The PDK used here is ASAP7 with modified .lib files: the timing, capacitance and power values were changed, while the .lef, .gds and wire RC files are unchanged. All results below are for the modified .lib, and differ from what the original PDK gives.

<file path="src/rtl/census_window_ctrl_if.sv">
// census_window_ctrl_if: pixel handshake and window-status bundle between the pixel source and the census window controller
interface census_window_ctrl_if #(
  parameter int X_BITS = 6,
  parameter int Y_BITS = 6
);
  logic              in_valid;
  logic              in_sof;
  logic              in_ready;
  logic              shift_en;
  logic              win_valid;
  logic [X_BITS-1:0] win_x;
  logic [Y_BITS-1:0] win_y;
  logic              eof;
  logic              sof_err;
  logic              busy;
  modport master (
    output in_valid, in_sof,
    input  in_ready, shift_en, win_valid, win_x, win_y, eof, sof_err, busy
  );
  modport slave (
    input  in_valid, in_sof,
    output in_ready, shift_en, win_valid, win_x, win_y, eof, sof_err, busy
  );
endinterface

</file>
<file path="src/rtl/census_window_ctrl.sv">
// census_window_ctrl: sequences the census line-buffer taps and flags complete windows with their centre coordinate
module census_window_ctrl #(
  parameter int IMG_W  = 64,
  parameter int IMG_H  = 48,
  parameter int WIN    = 5,
  parameter int X_BITS = 6,
  parameter int Y_BITS = 6
) (
  input  logic                clk,
  input  logic                rst,
  census_window_ctrl_if.slave bus_io
);
  localparam int HALF = (WIN - 1) / 2;
  typedef enum logic [1:0] {IDLE, ACTIVE, DONE} state_t;
  state_t            state_q, state_d;
  logic [X_BITS-1:0] x_q, x_d, wx_q, wx_d;
  logic [Y_BITS-1:0] y_q, y_d, wy_q, wy_d;
  logic              win_q, win_d, sof_err_q, sof_err_d;
  logic              accept, last_x, last_y;
  assign bus_io.in_ready  = state_q != DONE;
  assign accept           = bus_io.in_valid & bus_io.in_ready;
  assign bus_io.shift_en  = accept & (bus_io.in_sof | state_q == ACTIVE);
  assign bus_io.eof       = state_q == DONE;
  assign bus_io.busy      = state_q != IDLE;
  assign bus_io.win_valid = win_q;
  assign bus_io.win_x     = wx_q;
  assign bus_io.win_y     = wy_q;
  assign bus_io.sof_err   = sof_err_q;
  assign last_x           = x_q == X_BITS'(IMG_W - 1);
  assign last_y           = y_q == Y_BITS'(IMG_H - 1);
  // a restart pixel sits at (0,0) so it can never complete a window
  assign win_d = accept & ~bus_io.in_sof & state_q == ACTIVE & x_q >= X_BITS'(WIN - 1) & y_q >= Y_BITS'(WIN - 1);
  assign wx_d  = win_d ? x_q - X_BITS'(HALF) : wx_q;
  assign wy_d  = win_d ? y_q - Y_BITS'(HALF) : wy_q;
  // frame sequencing and raster position of the next pixel
  always_comb begin
    state_d   = state_q;
    x_d       = x_q;
    y_d       = y_q;
    sof_err_d = 1'b0;
    unique case (state_q)
      IDLE: if (accept & bus_io.in_sof) begin
        state_d = ACTIVE;
        x_d     = X_BITS'(1);
        y_d     = '0;
      end
      ACTIVE: if (accept) begin
        if (bus_io.in_sof) begin
          x_d       = X_BITS'(1);
          y_d       = '0;
          sof_err_d = 1'b1;
        end else if (last_x) begin
          x_d     = '0;
          y_d     = last_y ? '0 : y_q + Y_BITS'(1);
          state_d = last_y ? DONE : ACTIVE;
        end else begin
          x_d = x_q + X_BITS'(1);
        end
      end
      default: state_d = IDLE;
    endcase
  end
  // state, counters and registered window/status flags
  always_ff @(posedge clk or posedge rst) begin
    if (rst) begin
      state_q   <= IDLE;
      x_q       <= '0;
      y_q       <= '0;
      win_q     <= 1'b0;
      wx_q      <= '0;
      wy_q      <= '0;
      sof_err_q <= 1'b0;
    end else begin
      state_q   <= state_d;
      x_q       <= x_d;
      y_q       <= y_d;
      win_q     <= win_d;
      wx_q      <= wx_d;
      wy_q      <= wy_d;
      sof_err_q <= sof_err_d;
    end
  end
endmodule

</file>
<file path="src/flat_wrapper.sv">
// flat-port wrapper written by rule: the top's interface ports become plain ports
module census_window_ctrl_flat 
#(
  parameter int IMG_W  = 64,
  parameter int IMG_H  = 48,
  parameter int WIN    = 5,
  parameter int X_BITS = 6,
  parameter int Y_BITS = 6
)
  (clk, rst, bus_io_in_valid, bus_io_in_sof, bus_io_in_ready, bus_io_shift_en, bus_io_win_valid, bus_io_win_x, bus_io_win_y, bus_io_eof, bus_io_sof_err, bus_io_busy);
  census_window_ctrl_if #(.X_BITS(X_BITS), .Y_BITS(Y_BITS)) bus_io_i ();
  input  logic clk;
  input  logic rst;
  input wire logic [$bits(bus_io_i.in_valid)-1:0] bus_io_in_valid;
  input wire logic [$bits(bus_io_i.in_sof)-1:0] bus_io_in_sof;
  output wire logic [$bits(bus_io_i.in_ready)-1:0] bus_io_in_ready;
  output wire logic [$bits(bus_io_i.shift_en)-1:0] bus_io_shift_en;
  output wire logic [$bits(bus_io_i.win_valid)-1:0] bus_io_win_valid;
  output wire logic [$bits(bus_io_i.win_x)-1:0] bus_io_win_x;
  output wire logic [$bits(bus_io_i.win_y)-1:0] bus_io_win_y;
  output wire logic [$bits(bus_io_i.eof)-1:0] bus_io_eof;
  output wire logic [$bits(bus_io_i.sof_err)-1:0] bus_io_sof_err;
  output wire logic [$bits(bus_io_i.busy)-1:0] bus_io_busy;
  assign bus_io_i.in_valid = bus_io_in_valid;
  assign bus_io_i.in_sof = bus_io_in_sof;
  assign bus_io_in_ready = bus_io_i.in_ready;
  assign bus_io_shift_en = bus_io_i.shift_en;
  assign bus_io_win_valid = bus_io_i.win_valid;
  assign bus_io_win_x = bus_io_i.win_x;
  assign bus_io_win_y = bus_io_i.win_y;
  assign bus_io_eof = bus_io_i.eof;
  assign bus_io_sof_err = bus_io_i.sof_err;
  assign bus_io_busy = bus_io_i.busy;
  census_window_ctrl #(.IMG_W(IMG_W), .IMG_H(IMG_H), .WIN(WIN), .X_BITS(X_BITS), .Y_BITS(Y_BITS)) u_core (.clk(clk), .rst(rst), .bus_io(bus_io_i));
endmodule
</file>
<file path="config.mk">
export PLATFORM = asap7
export DESIGN_NAME = census_window_ctrl_flat
export DESIGN_NICKNAME = d
export VERILOG_FILES = /design/src/rtl/census_window_ctrl_if.sv /design/src/rtl/census_window_ctrl.sv /design/src/flat_wrapper.sv
export SDC_FILE = /design/constraint.sdc
export NUM_CORES = 1
export LEC_CHECK = 0
export ABC_AREA = 1
export ABC_CLOCK_PERIOD_IN_PS = 220
export CORE_ASPECT_RATIO = 1.5
export CORE_MARGIN = 1
export CORE_UTILIZATION = 40
export CORNER = TC
export CTS_CLUSTER_DIAMETER = 20
export DETAILED_ROUTE_END_ITERATION = 10
export DONT_BUFFER_PORTS = 1
export PLACE_DENSITY = 0.57
export REMOVE_ABC_BUFFERS = 1
export SLEW_MARGIN = 30
export SYNTH_ARGS = -nofsm -noshare
export SYNTH_HDL_FRONTEND = slang
export SYNTH_SLANG_ARGS = --single-unit
export TC_NLDM_LIB_FILES = /design/modified/asap7sc7p5t_AO_RVT_TT_nldm_211120.lib /design/modified/asap7sc7p5t_INVBUF_RVT_TT_nldm_220122.lib /design/modified/asap7sc7p5t_OA_RVT_TT_nldm_211120.lib /design/modified/asap7sc7p5t_SIMPLE_RVT_TT_nldm_211120.lib /design/modified/asap7sc7p5t_SEQ_RVT_TT_nldm_220123.lib
</file>
<file path="constraint.sdc">
# times in ps, capacitances in fF
create_clock -name clk -period 220 [get_ports clk]
set_clock_uncertainty 10 [all_clocks]
set_input_delay 22 -clock clk [delete_from_list [all_inputs] [get_ports clk]]
set_output_delay 22 -clock clk [all_outputs]
set_load 0.5 [all_outputs]
</file>
<file path="asap7_excerpts/config.mk">
# From asap7/config.mk (excerpt)
# The design's config.mk overrides what is set with ?=.
export DONT_USE_CELLS          = *x1p*_ASAP7* *xp*_ASAP7*
export DONT_USE_CELLS          += SDF* ICG*
export MIN_ROUTING_LAYER       ?= M2
export MIN_CLK_ROUTING_LAYER   ?= M4
export MAX_ROUTING_LAYER       ?= M7
</file>
<file path="asap7_excerpts/tech.lef">
# From asap7/lef/asap7_tech_1x_201209.lef (excerpt)
LAYER M2
  TYPE ROUTING ;
  DIRECTION HORIZONTAL ;
  WIDTH 0.018 ;
  PITCH 0.045 0.036 ;
END M2
LAYER M3
  TYPE ROUTING ;
  DIRECTION VERTICAL ;
  PITCH 0.036 ;
  WIDTH 0.018 ;
END M3
LAYER M4
  TYPE ROUTING ;
  DIRECTION HORIZONTAL ;
  PITCH 0.048 ;
  WIDTH 0.024 ;
END M4
LAYER M5
  TYPE ROUTING ;
  DIRECTION VERTICAL ;
  PITCH 0.048 ;
  WIDTH 0.024 ;
END M5
LAYER M6
  TYPE ROUTING ;
  DIRECTION HORIZONTAL ;
  PITCH 0.064 ;
  WIDTH 0.032 ;
END M6
LAYER M7
  TYPE ROUTING ;
  DIRECTION VERTICAL ;
  PITCH 0.064 ;
  WIDTH 0.032 ;
  TYPE ROUTING ;
  DIRECTION VERTICAL ;
END M7
# From asap7/lef/asap7sc7p5t_28_R_1x_220121a.lef (excerpt)
SITE asap7sc7p5t
  CLASS CORE ;
  SIZE 0.054 BY 0.270 ;
END asap7sc7p5t
</file>
<file path="asap7_excerpts/setRC.tcl">
# From asap7/setRC.tcl (excerpt)
# Resistance in kohm and capacitance in fF, per um of wire. Final timing uses extracted values instead.
set_layer_rc -layer M2 -resistance 4.62311E-02 -capacitance 1.84542E-01
set_layer_rc -layer M3 -resistance 3.63251E-02 -capacitance 1.53955E-01
set_layer_rc -layer M4 -resistance 2.03083E-02 -capacitance 1.89434E-01
set_layer_rc -layer M5 -resistance 1.93005E-02 -capacitance 1.71593E-01
set_layer_rc -layer M6 -resistance 1.18619E-02 -capacitance 1.76146E-01
set_layer_rc -layer M7 -resistance 1.25311E-02 -capacitance 1.47030E-01
set_wire_rc -signal -resistance 3.23151E-02 -capacitance 1.73323E-01
set_wire_rc -clock -resistance 5.13971E-02 -capacitance 1.44549E-01
</file>
<file path="asap7_excerpts/modified/cells.lib">
/* modified .lib (not the original values) */
/* An excerpt, not the whole library; the values are the modified ones that the flow read. It holds,
   for a selection of cell families, the type with the most instances after synthesis. Some cells of
   the worst setup path after synthesis are included. Some of that path's arcs have their delay
   table, with only the index points near the path's slews and loads. Of an arc's conditions, only
   those that set its delay on the path are kept. Further tables are examples, with their first few
   index points only. Units and nominal conditions, the same in each file, are given once. Other
   cells, attributes and tables are omitted. */
/* /design/modified/asap7sc7p5t_AO_RVT_TT_nldm_211120.lib (modified) */
library (asap7sc7p5t_AO_RVT_TT_nldm_211120) {
  delay_model : table_lookup;
  capacitive_load_unit (1,ff);
  leakage_power_unit : "1pW";
  time_unit : "1ps";
  voltage_unit : "1V";
  nom_voltage : 0.7;
  lu_table_template (delay_template_7x7_x1) {
    variable_1 : input_net_transition;
    variable_2 : total_output_net_capacitance;
  }
  power_lut_template (power_template_7x7_x1) {
    variable_1 : input_transition_time;
    variable_2 : total_output_net_capacitance;
  }
  cell (AOI21x1_ASAP7_75t_R) {
    area : 0.11664;
    leakage_power () {
      value : 172.664;
    }
    pin (Y) {
      direction : output;
      function : "(!A1 * !B) + (!A2 * !B)";
      timing () {
        related_pin : "B";
        timing_sense : negative_unate;
        timing_type : combinational;
        when : "(A1 * !A2)";
        cell_rise (delay_template_7x7_x1) {
          index_1 ("5, 10, 20");
          index_2 ("0.36, 0.72");
          values ( \
            "5.45723, 6.37118", \
            "6.38891, 7.28754", \
            "8.1078, 9.22597" \
          );
        }
      }
      internal_power () {
        related_pin : "B";
        when : "(!A1 * !A2)";
        rise_power (power_template_7x7_x1) {
          index_1 ("5, 10, 20");
          index_2 ("0.36, 0.72");
          values ( \
            "0.25112, 0.255028", \
            "0.245433, 0.250293", \
            "0.245174, 0.245113" \
          );
        }
      }
    }
    pin (A1) {
      direction : input;
      capacitance : 0.967892;
    }
    pin (A2) {
      direction : input;
      capacitance : 0.838061;
    }
    pin (B) {
      direction : input;
      capacitance : 0.986902;
    }
  }
}
/* /design/modified/asap7sc7p5t_INVBUF_RVT_TT_nldm_220122.lib (modified) */
library (asap7sc7p5t_INVBUF_RVT_TT_nldm_211120) {
  lu_table_template (delay_template_7x7_x1) {
    variable_1 : input_net_transition;
    variable_2 : total_output_net_capacitance;
  }
  power_lut_template (power_template_7x7_x1) {
    variable_1 : input_transition_time;
    variable_2 : total_output_net_capacitance;
  }
  cell (BUFx6f_ASAP7_75t_R) {
    area : 0.1458;
    leakage_power () {
      value : 859.471;
    }
    pin (Y) {
      direction : output;
      function : "A";
      timing () {
        related_pin : "A";
        timing_sense : positive_unate;
        timing_type : combinational;
        cell_fall (delay_template_7x7_x1) {
          index_1 ("5, 10");
          index_2 ("5.76, 11.52");
          values ( \
            "18.6474, 22.52", \
            "20.5343, 24.4147" \
          );
        }
      }
    }
    pin (A) {
      direction : input;
      capacitance : 1.37127;
    }
  }
  cell (INVx1_ASAP7_75t_R) {
    area : 0.04374;
    leakage_power () {
      value : 130.455;
    }
    pin (Y) {
      direction : output;
      function : "!A";
      internal_power () {
        related_pin : "A";
        rise_power (power_template_7x7_x1) {
          index_1 ("5, 10");
          index_2 ("0.72, 1.44");
          values ( \
            "0.104555, 0.107291", \
            "0.0999638, 0.102545" \
          );
        }
      }
    }
    pin (A) {
      direction : input;
      capacitance : 0.60133;
    }
  }
  cell (INVx2_ASAP7_75t_R) {
    area : 0.05832;
    pin (Y) {
      direction : output;
      function : "!A";
      timing () {
        related_pin : "A";
        timing_sense : negative_unate;
        timing_type : combinational;
        cell_fall (delay_template_7x7_x1) {
          index_1 ("40, 80");
          index_2 ("2.88, 5.76");
          values ( \
            "10.8831, 15.2658", \
            "14.4308, 20.5635" \
          );
        }
      }
    }
    pin (A) {
      direction : input;
      capacitance : 1.15703;
    }
  }
}
/* /design/modified/asap7sc7p5t_OA_RVT_TT_nldm_211120.lib (modified) */
library (asap7sc7p5t_OA_RVT_TT_nldm_211120) {
  lu_table_template (delay_template_7x7_x1) {
    variable_1 : input_net_transition;
    variable_2 : total_output_net_capacitance;
  }
  cell (OAI21x1_ASAP7_75t_R) {
    area : 0.11664;
    leakage_power () {
      value : 312.39;
    }
    pin (Y) {
      direction : output;
      function : "(!A1 * !A2) + (!B)";
      timing () {
        related_pin : "A1";
        timing_sense : negative_unate;
        timing_type : combinational;
        cell_rise (delay_template_7x7_x1) {
          index_1 ("5, 10, 20");
          index_2 ("0.72, 1.44");
          values ( \
            "9.50507, 12.1269", \
            "10.9007, 13.5488", \
            "13.7956, 16.5812" \
          );
        }
      }
    }
    pin (A1) {
      direction : input;
      capacitance : 1.02341;
    }
    pin (A2) {
      direction : input;
      capacitance : 0.876297;
    }
    pin (B) {
      direction : input;
      capacitance : 1.15063;
    }
  }
}
/* /design/modified/asap7sc7p5t_SIMPLE_RVT_TT_nldm_211120.lib (modified) */
library (asap7sc7p5t_SIMPLE_RVT_TT_nldm_211120) {
  lu_table_template (delay_template_7x7_x1) {
    variable_1 : input_net_transition;
    variable_2 : total_output_net_capacitance;
  }
  cell (AND2x2_ASAP7_75t_R) {
    area : 0.08748;
    leakage_power () {
      value : 248.645;
    }
    pin (Y) {
      direction : output;
      function : "(A * B)";
      timing () {
        related_pin : "A";
        timing_sense : positive_unate;
        timing_type : combinational;
        cell_rise (delay_template_7x7_x1) {
          index_1 ("5, 10");
          index_2 ("1.44, 2.88, 5.76");
          values ( \
            "13.5389, 16.0355, 20.373", \
            "14.3828, 16.8719, 21.2261" \
          );
        }
      }
    }
    pin (A) {
      direction : input;
      capacitance : 0.43016;
    }
    pin (B) {
      direction : input;
      capacitance : 0.468427;
    }
  }
  cell (NAND2x1_ASAP7_75t_R) {
    area : 0.08748;
    leakage_power () {
      value : 179.734;
    }
    pin (Y) {
      direction : output;
      function : "(!A) + (!B)";
      timing () {
        related_pin : "A";
        timing_sense : negative_unate;
        timing_type : combinational;
        cell_rise (delay_template_7x7_x1) {
          index_1 ("5, 10");
          index_2 ("0.72, 1.44, 2.88");
          values ( \
            "9.44316, 12.1406, 17.4017", \
            "11.0042, 13.7901, 19.0337" \
          );
        }
      }
    }
    pin (A) {
      direction : input;
      capacitance : 0.881263;
    }
    pin (B) {
      direction : input;
      capacitance : 0.881395;
    }
  }
  cell (NOR2x1_ASAP7_75t_R) {
    area : 0.08748;
    leakage_power () {
      value : 118.991;
    }
    pin (Y) {
      direction : output;
      function : "(!A * !B)";
    }
    pin (A) {
      direction : input;
      capacitance : 0.991346;
    }
    pin (B) {
      direction : input;
      capacitance : 1.00701;
    }
  }
  cell (NOR2x2_ASAP7_75t_R) {
    area : 0.1458;
    pin (Y) {
      direction : output;
      function : "(!A * !B)";
      timing () {
        related_pin : "B";
        timing_sense : negative_unate;
        timing_type : combinational;
        cell_rise (delay_template_7x7_x1) {
          index_1 ("10, 20");
          index_2 ("2.88, 5.76");
          values ( \
            "8.88265, 12.8682", \
            "11.0469, 15.0335" \
          );
        }
      }
    }
    pin (A) {
      direction : input;
      capacitance : 1.91148;
    }
    pin (B) {
      direction : input;
      capacitance : 2.03032;
    }
  }
  cell (OR3x1_ASAP7_75t_R) {
    area : 0.08748;
    leakage_power () {
      value : 152.131;
    }
    pin (Y) {
      direction : output;
      function : "(A) + (B) + (C)";
      timing () {
        related_pin : "A";
        timing_sense : positive_unate;
        timing_type : combinational;
        cell_fall (delay_template_7x7_x1) {
          index_1 ("10, 20");
          index_2 ("0.72, 1.44");
          values ( \
            "14.1964, 16.1021", \
            "15.7176, 17.6187" \
          );
        }
      }
    }
    pin (A) {
      direction : input;
      capacitance : 0.449547;
    }
    pin (B) {
      direction : input;
      capacitance : 0.420327;
    }
    pin (C) {
      direction : input;
      capacitance : 0.420544;
    }
  }
  cell (TIEHIx1_ASAP7_75t_R) {
    area : 0.04374;
    leakage_power () {
      value : 2.19208;
    }
    pin (H) {
      direction : output;
      function : "1";
    }
  }
  cell (XOR2x2_ASAP7_75t_R) {
    area : 0.16038;
    leakage_power () {
      value : 375.693;
    }
    pin (Y) {
      direction : output;
      function : "(A * !B) + (!A * B)";
      timing () {
        related_pin : "A";
        timing_sense : positive_unate;
        timing_type : combinational;
        when : "!B";
        cell_rise (delay_template_7x7_x1) {
          index_1 ("5, 10");
          index_2 ("1.44, 2.88");
          values ( \
            "23.0693, 26.9818", \
            "24.2774, 28.1872" \
          );
        }
      }
    }
    pin (A) {
      direction : input;
      capacitance : 0.73667;
    }
    pin (B) {
      direction : input;
      capacitance : 0.777625;
    }
  }
}
/* /design/modified/asap7sc7p5t_SEQ_RVT_TT_nldm_220123.lib (modified) */
library (asap7sc7p5t_SEQ_RVT_TT_nldm_220123) {
  lu_table_template (delay_template_7x7) {
    variable_1 : input_net_transition;
    variable_2 : total_output_net_capacitance;
  }
  power_lut_template (passive_power_template_7x1) {
    variable_1 : input_transition_time;
  }
  cell (DFFASRHQNx1_ASAP7_75t_R) {
    area : 0.37908;
    leakage_power () {
      value : 663.676;
    }
    pin (QN) {
      direction : output;
      function : "IQN";
      timing () {
        related_pin : "CLK";
        timing_sense : non_unate;
        timing_type : rising_edge;
        cell_rise (delay_template_7x7) {
          index_1 ("5, 10, 20");
          index_2 ("2.88, 5.76, 11.52");
          values ( \
            "49.4012, 60.1226, 78.5741", \
            "50.7151, 61.4372, 79.8889", \
            "53.2714, 63.9897, 82.457" \
          );
        }
      }
    }
    pin (CLK) {
      direction : input;
      capacitance : 0.444383;
      internal_power () {
        when : "(!D * !RESETN * !SETN * !QN)";
        rise_power (passive_power_template_7x1) {
          index_1 ("5, 10");
          values ( \
            "0.221622, 0.21921" \
          );
        }
      }
    }
    pin (D) {
      direction : input;
      capacitance : 0.539212;
    }
    pin (RESETN) {
      direction : input;
      capacitance : 0.710198;
    }
    pin (SETN) {
      direction : input;
      capacitance : 1.03627;
    }
    ff (IQN,IQNN) {
      clear : "!SETN";
      clocked_on : "CLK";
      next_state : "!D";
      preset : "!RESETN";
    }
  }
}
</file>
(results with the modified .lib)
# The excerpt's cells in the synthesized netlist
[synth_cell_usage]
columns = ["cell", "count", "total_area_um2"]
rows = [
  ["AOI21x1", 50, 5.832],
  ["INVx1", 41, 1.793],
  ["DFFASRHQNx1", 28, 10.614],
  ["NOR2x1", 19, 1.662],
  ["NAND2x1", 9, 0.787],
  ["OR3x1", 7, 0.612],
  ["XOR2x2", 5, 0.802],
  ["AND2x2", 5, 0.437],
  ["BUFx6f", 2, 0.292],
  ["NOR2x2", 1, 0.146],
  ["OAI21x1", 1, 0.117],
  ["INVx2", 1, 0.058],
  ["TIEHIx1", 1, 0.044],
  ["other types (13)", 27, 2.974],
  ["total", 197, 26.171],
]

# Worst setup path after synthesis, arc by arc
# OpenSTA, ideal clock, no wires.
[synth_path_start]
kind = "reg-to-reg"
launch_clock_arrival_ps = 0.0
[synth_arcs]
columns = ["cell", "pins", "edges", "input_transition_ps", "fanout", "load_fF", "cell_delay_ps", "out_arrival_ps"]
rows = [
  ["DFFASRHQNx1", "CLK->QN", "rise->rise", 0.0, 7, 5.32, 57.2, 57.2],
  ["INVx2", "A->Y", "rise->fall", 45.3, 4, 3.43, 12.2, 69.4],
  ["OR3x1", "A->Y", "fall->fall", 13.6, 1, 1.37, 16.5, 85.9],
  ["BUFx6f", "A->Y", "fall->fall", 8.9, 7, 7.06, 21.0, 106.8],
  ["NOR2x2", "B->Y", "fall->rise", 13.1, 4, 4.19, 11.4, 118.2],
  ["BUFx6f", "A->Y", "rise->rise", 16.2, 10, 9.56, 24.4, 142.6],
  ["AOI21x1", "A1->Y", "rise->fall", 18.9, 1, 0.99, 8.0, 150.6],
  ["AOI21x1", "B->Y", "fall->rise", 9.3, 1, 0.54, 6.7, 157.3],
]
[synth_capture]
arrival_ps = 157.3
required_ps = 195.6
setup_slack_ps = 38.3

(results with the modified .lib)
==> report_table.html <==
<table>
<tr><th>Metric</th><th>Value</th></tr>
<tr><th colspan="2">Outcome</th></tr>
<tr><td>Status</td><td>complete, no violations</td></tr>
<tr><th colspan="2">GRT</th></tr>
<tr><td>Pin count of the biggest net entering global routing</td><td>29</td></tr>
<tr><td>Global Route Usage Sum</td><td>5.33%</td></tr>
<tr><td>Remaining Overflow, GRT</td><td>0</td></tr>
<tr><td>Via count of the first global-routing pass</td><td>1517</td></tr>
<tr><td>Wire length of the first global-routing pass</td><td>712 µm</td></tr>
<tr><th colspan="2">CTS</th></tr>
<tr><td>TritonCTS Sinks</td><td>28</td></tr>
<tr><td>Register clock-pin slew on the reported worst setup and hold paths</td><td>46 ps</td></tr>
<tr><td>Cells resized by post-CTS repair</td><td>0</td></tr>
<tr><td>Clock Root Buffer</td><td>BUFx2_ASAP7_75t_R</td></tr>
<tr><td>Num CTS Buffers</td><td>3</td></tr>
<tr><td>H-tree depth reported by CTS</td><td>1</td></tr>
<tr><td>CTS tree</td><td>done</td></tr>
<tr><td>Worst-Skew Late Latency</td><td>55 ps</td></tr>
<tr><td>Maximum root-to-sink buffer count</td><td>2</td></tr>
<tr><th colspan="2">Synth</th></tr>
<tr><td>Primary flip-flop cell chosen by synthesis mapping</td><td>DFFASRHQNx1_ASAP7_75t_R</td></tr>
<tr><td>Number of warnings reported in the yosys synthesis log</td><td>1</td></tr>
<tr><td>Area of the mapped netlist</td><td>26.2 µm²</td></tr>
<tr><td>Sequential share of the synthesized area</td><td>40.6%</td></tr>
<tr><td>Ys async rst share</td><td>100%</td></tr>
<tr><td>Post-synthesis register bit count</td><td>28</td></tr>
<tr><td>Number of cells produced by synthesis</td><td>197</td></tr>
<tr><td>Synth unique cells</td><td>26</td></tr>
<tr><td>Post-synthesis area per instance</td><td>0.133 µm²</td></tr>
<tr><th colspan="2">Setup path</th></tr>
<tr><td>Start-to-end type of the worst setup path</td><td>register to output port</td></tr>
<tr><td>Critical path required time</td><td>188 ps</td></tr>
<tr><td>Reg2Reg Depth</td><td>6</td></tr>
<tr><td>Slack of the worst reg-to-reg path</td><td>10 ps</td></tr>
<tr><td>Crit. End Element</td><td>output port</td></tr>
<tr><td>Critical path data arrival time</td><td>179 ps</td></tr>
<tr><td>End of the worst register-to-register path</td><td>u_core.bus_io.win_y[5]$_DFFE_PP0P_</td></tr>
<tr><td>Top fanout value on the critical path</td><td>8</td></tr>
<tr><td>Critical path startpoint category</td><td>register</td></tr>
<tr><td>R2R Path Start</td><td>u_core.state_q[0]$_DFFE_PP0P_</td></tr>
<tr><th colspan="2">Layout</th></tr>
<tr><td>Fraction of final layout cells with drive strength greater than 1</td><td>16.8%</td></tr>
<tr><td>Number of fill cells</td><td>356</td></tr>
<tr><td>Antenna cell count</td><td>0</td></tr>
<tr><td>Final Instance Count excl. Fillers</td><td>310</td></tr>
<tr><td>P&amp;R area growth vs syn</td><td>15.7%</td></tr>
<tr><td>Number of nets in the final layout</td><td>243</td></tr>
<tr><th colspan="2">Placement</th></tr>
<tr><td>Port Buffer Count</td><td>0</td></tr>
<tr><td>Inst Count DP</td><td>293</td></tr>
<tr><td>Post-detailed-placement half-perimeter wirelength</td><td>319 µm</td></tr>
<tr><td>RePlAce Congestion</td><td>0.528</td></tr>
<tr><th colspan="2">Routing</th></tr>
<tr><td>Routed wire length per instance</td><td>1.35 µm</td></tr>
<tr><td>Antenna-violating nets left</td><td>0</td></tr>
<tr><td>Number of optimization iterations in the first detailed-route pass</td><td>2</td></tr>
<tr><td>DR iter-0 viols</td><td>30</td></tr>
<tr><td>Vias after detailed routing</td><td>1621</td></tr>
<tr><td>WL final</td><td>417 µm</td></tr>
<tr><td>Via/cell ratio</td><td>5.23</td></tr>
<tr><td>Number of DRC violations after detailed routing</td><td>0</td></tr>
<tr><th colspan="2">STA</th></tr>
<tr><td>Clock period minus final worst setup slack</td><td>211 ps</td></tr>
<tr><td>TNS Setup</td><td>0 ps</td></tr>
<tr><td>Final Slew Violations</td><td>0</td></tr>
<tr><td>Final critical-path share of the clock period</td><td>95.8%</td></tr>
<tr><td>Transition time of the tightest slew-check pin</td><td>126 ps</td></tr>
<tr><td>Minimum hold slack</td><td>2.25 ps</td></tr>
<tr><td>Number of failing setup endpoints in the final timing report</td><td>0</td></tr>
<tr><td>Worst slew margin relative to its limit</td><td>60.6%</td></tr>
<tr><td>Upper clock frequency limit</td><td>4.75 GHz</td></tr>
<tr><td>Count of final hold-check violations</td><td>0</td></tr>
<tr><td>RSZ-0062 raised after global routing</td><td>no</td></tr>
<tr><th colspan="2">Die</th></tr>
<tr><td>Initial core utilization</td><td>41.2%</td></tr>
<tr><td>I/O pin count</td><td>22</td></tr>
<tr><td>Count of standard-cell rows</td><td>36</td></tr>
<tr><td>Die Ht</td><td>11.9 µm</td></tr>
<tr><td>Full die area</td><td>102 µm²</td></tr>
<tr><td>Die span in x</td><td>8.60 µm</td></tr>
<tr><td>Core region area</td><td>63.5 µm²</td></tr>
<tr><th colspan="2">Power</th></tr>
<tr><td>Power per Cell Area</td><td>14600 mW/mm²</td></tr>
<tr><td>Maximum vdd drop</td><td>2.10 mV</td></tr>
<tr><td>Static Leakage</td><td>35.0 nW</td></tr>
<tr><th colspan="2">Job</th></tr>
<tr><td>Max-capacitance violation count</td><td>0</td></tr>
<tr><th colspan="2">Hold path</th></tr>
<tr><td>Path type of the worst min-delay path</td><td>primary input to asynchronous set/reset pin</td></tr>
</table>
## sequential cells by signal, summed over array words and instances (netlist names)
name / count
u_core.bus_io.sof_err: 1
u_core.bus_io.win_valid: 1
u_core.bus_io.win_x: 6
u_core.bus_io.win_y: 6
u_core.state_q: 2
u_core.x_q: 6
u_core.y_q: 6
## through the flow
stage / total power, mW / instance area [µm²] / setup WS, ps / util, %
final: 0.441 / 30.3 / 9.30 / 47.7
after global routing: 0.465 / 30.3 / 0.907 / 47.7
after CTS: 0.448 / 30.0 / 5.01 / 47.2
after detailed placement: 0.377 / 28.9 / 32.6 / 45.5
after global placement: 0.376 / 28.9 / 32.1 / 45.5
after floorplan: 0.352 / 26.4 / 28.0 / -
## kinds of logic (layout without fill, tap and decap cells)
logic type                Yosys count  count (layout)  synth area share, %
and+or+nand+nor                    54              54                 19.0
other                               1              28                0.167
AOI/OAI and AO/OA                  59              59                 26.0
xor gates and xnor gates            6               6                 3.68
DFF                                28              28                 40.6
buffers and inverters              49              63                 10.6
## cells in the final DEF, fill, tap and decap left out, drive strengths merged
cell and count:
AND2 6, AND3 4, TIEHI 28, DFFASRHQN 28
AOI21 50, INV 42, NAND2 9, XNOR2 1
OAI21 1, NOR3 1, OR3 7, AO21 6
OR2 3, OR4 4, AO31 1, XOR2 5
NOR2 20, BUF 21, OA21 1
## metal layers
metal,global-route usage (%),part of all wire [%],up-vias,routed length (µm)
M7,0,0,-,0
M1,-,-,674,-
M4,1.42,6.7,13,28
M3,11.7,52,51,218
M2,11.5,39,883,162
M6,0,0,0,0
M5,1.15,1.7,0,7
## Yosys cell counts (2+ instances only)
cell	count	share of area, %
AOI21x1_ASAP7_75t_R	50	22
NOR2x1_ASAP7_75t_R	19	6.4
AO21x1_ASAP7_75t_R	6	2.0
OR2x2_ASAP7_75t_R	3	1.0
XOR2x2_ASAP7_75t_R	5	3.1
BUFx3_ASAP7_75t_R	2	0.67
OR3x1_ASAP7_75t_R	7	2.3
DFFASRHQNx1_ASAP7_75t_R	28	41
BUFx6f_ASAP7_75t_R	2	1.1
INVx1_ASAP7_75t_R	41	6.9
OR4x1_ASAP7_75t_R	4	1.6
AND3x1_ASAP7_75t_R	4	1.3
NAND2x1_ASAP7_75t_R	9	3.0
AND2x2_ASAP7_75t_R	5	1.7
## power by group
part	total [mW]	internal (mW)	switching [mW]
Combinational	0.184	0.0730	0.111
Sequential	0.186	0.158	0.0287
Clock	0.0705	0.0265	0.0440
## cell type report
type | count | area (µm²) | share of cell area (%)
sequential | 28 | 10.6 | 35.1
inverter | 42 | 1.85 | 6.12
tie | 28 | 1.22 | 4.05
multi-input combinational | 119 | 12.7 | 42.1
tap | 72 | 2.10 | 6.94
clock buffer | 4 | 0.394 | 1.30
timing repair buffer | 17 | 1.34 | 4.43
## repair_timing
action	4_1_cts	5_1_grt
hold endpoints to repair	56	0
setup buffers	0	3
hold buffers	10	0
endpoints found under the setup margin	0	1
## worst max path at each step
| stage | from | endpoint | slack [ps] | depth (start not counted) |
|---|---|---|---|---|
| after floorplan | u_core.x_q[2]$_DFFE_PP0P_ | u_core.bus_io.win_y[5]$_DFFE_PP0P_ | 28 | 6 |
| after global placement | u_core.x_q[3]$_DFFE_PP0P_ | u_core.bus_io.win_y[0]$_DFFE_PP0P_ | 32 | 6 |
| after detailed placement | u_core.x_q[3]$_DFFE_PP0P_ | u_core.bus_io.win_y[0]$_DFFE_PP0P_ | 33 | 6 |
| after CTS | u_core.state_q[1]$_DFFE_PP0P_ | bus_io_shift_en | 5 | 3 |
| after global routing | u_core.state_q[0]$_DFFE_PP0P_ | u_core.bus_io.win_y[5]$_DFFE_PP0P_ | 0.9 | 6 |
| final | u_core.state_q[1]$_DFFE_PP0P_ | bus_io_shift_en | 9 | 3 |
## critical path, cell delays in order, from the launching register on
cell and delay, ps:
DFFASRHQNx1_ASAP7_75t_R 54, BUFx3_ASAP7_75t_R 28, AND2x2_ASAP7_75t_R 25, AO21x1_ASAP7_75t_R 16
No activity file was read; power rests on OpenSTA's default activity.
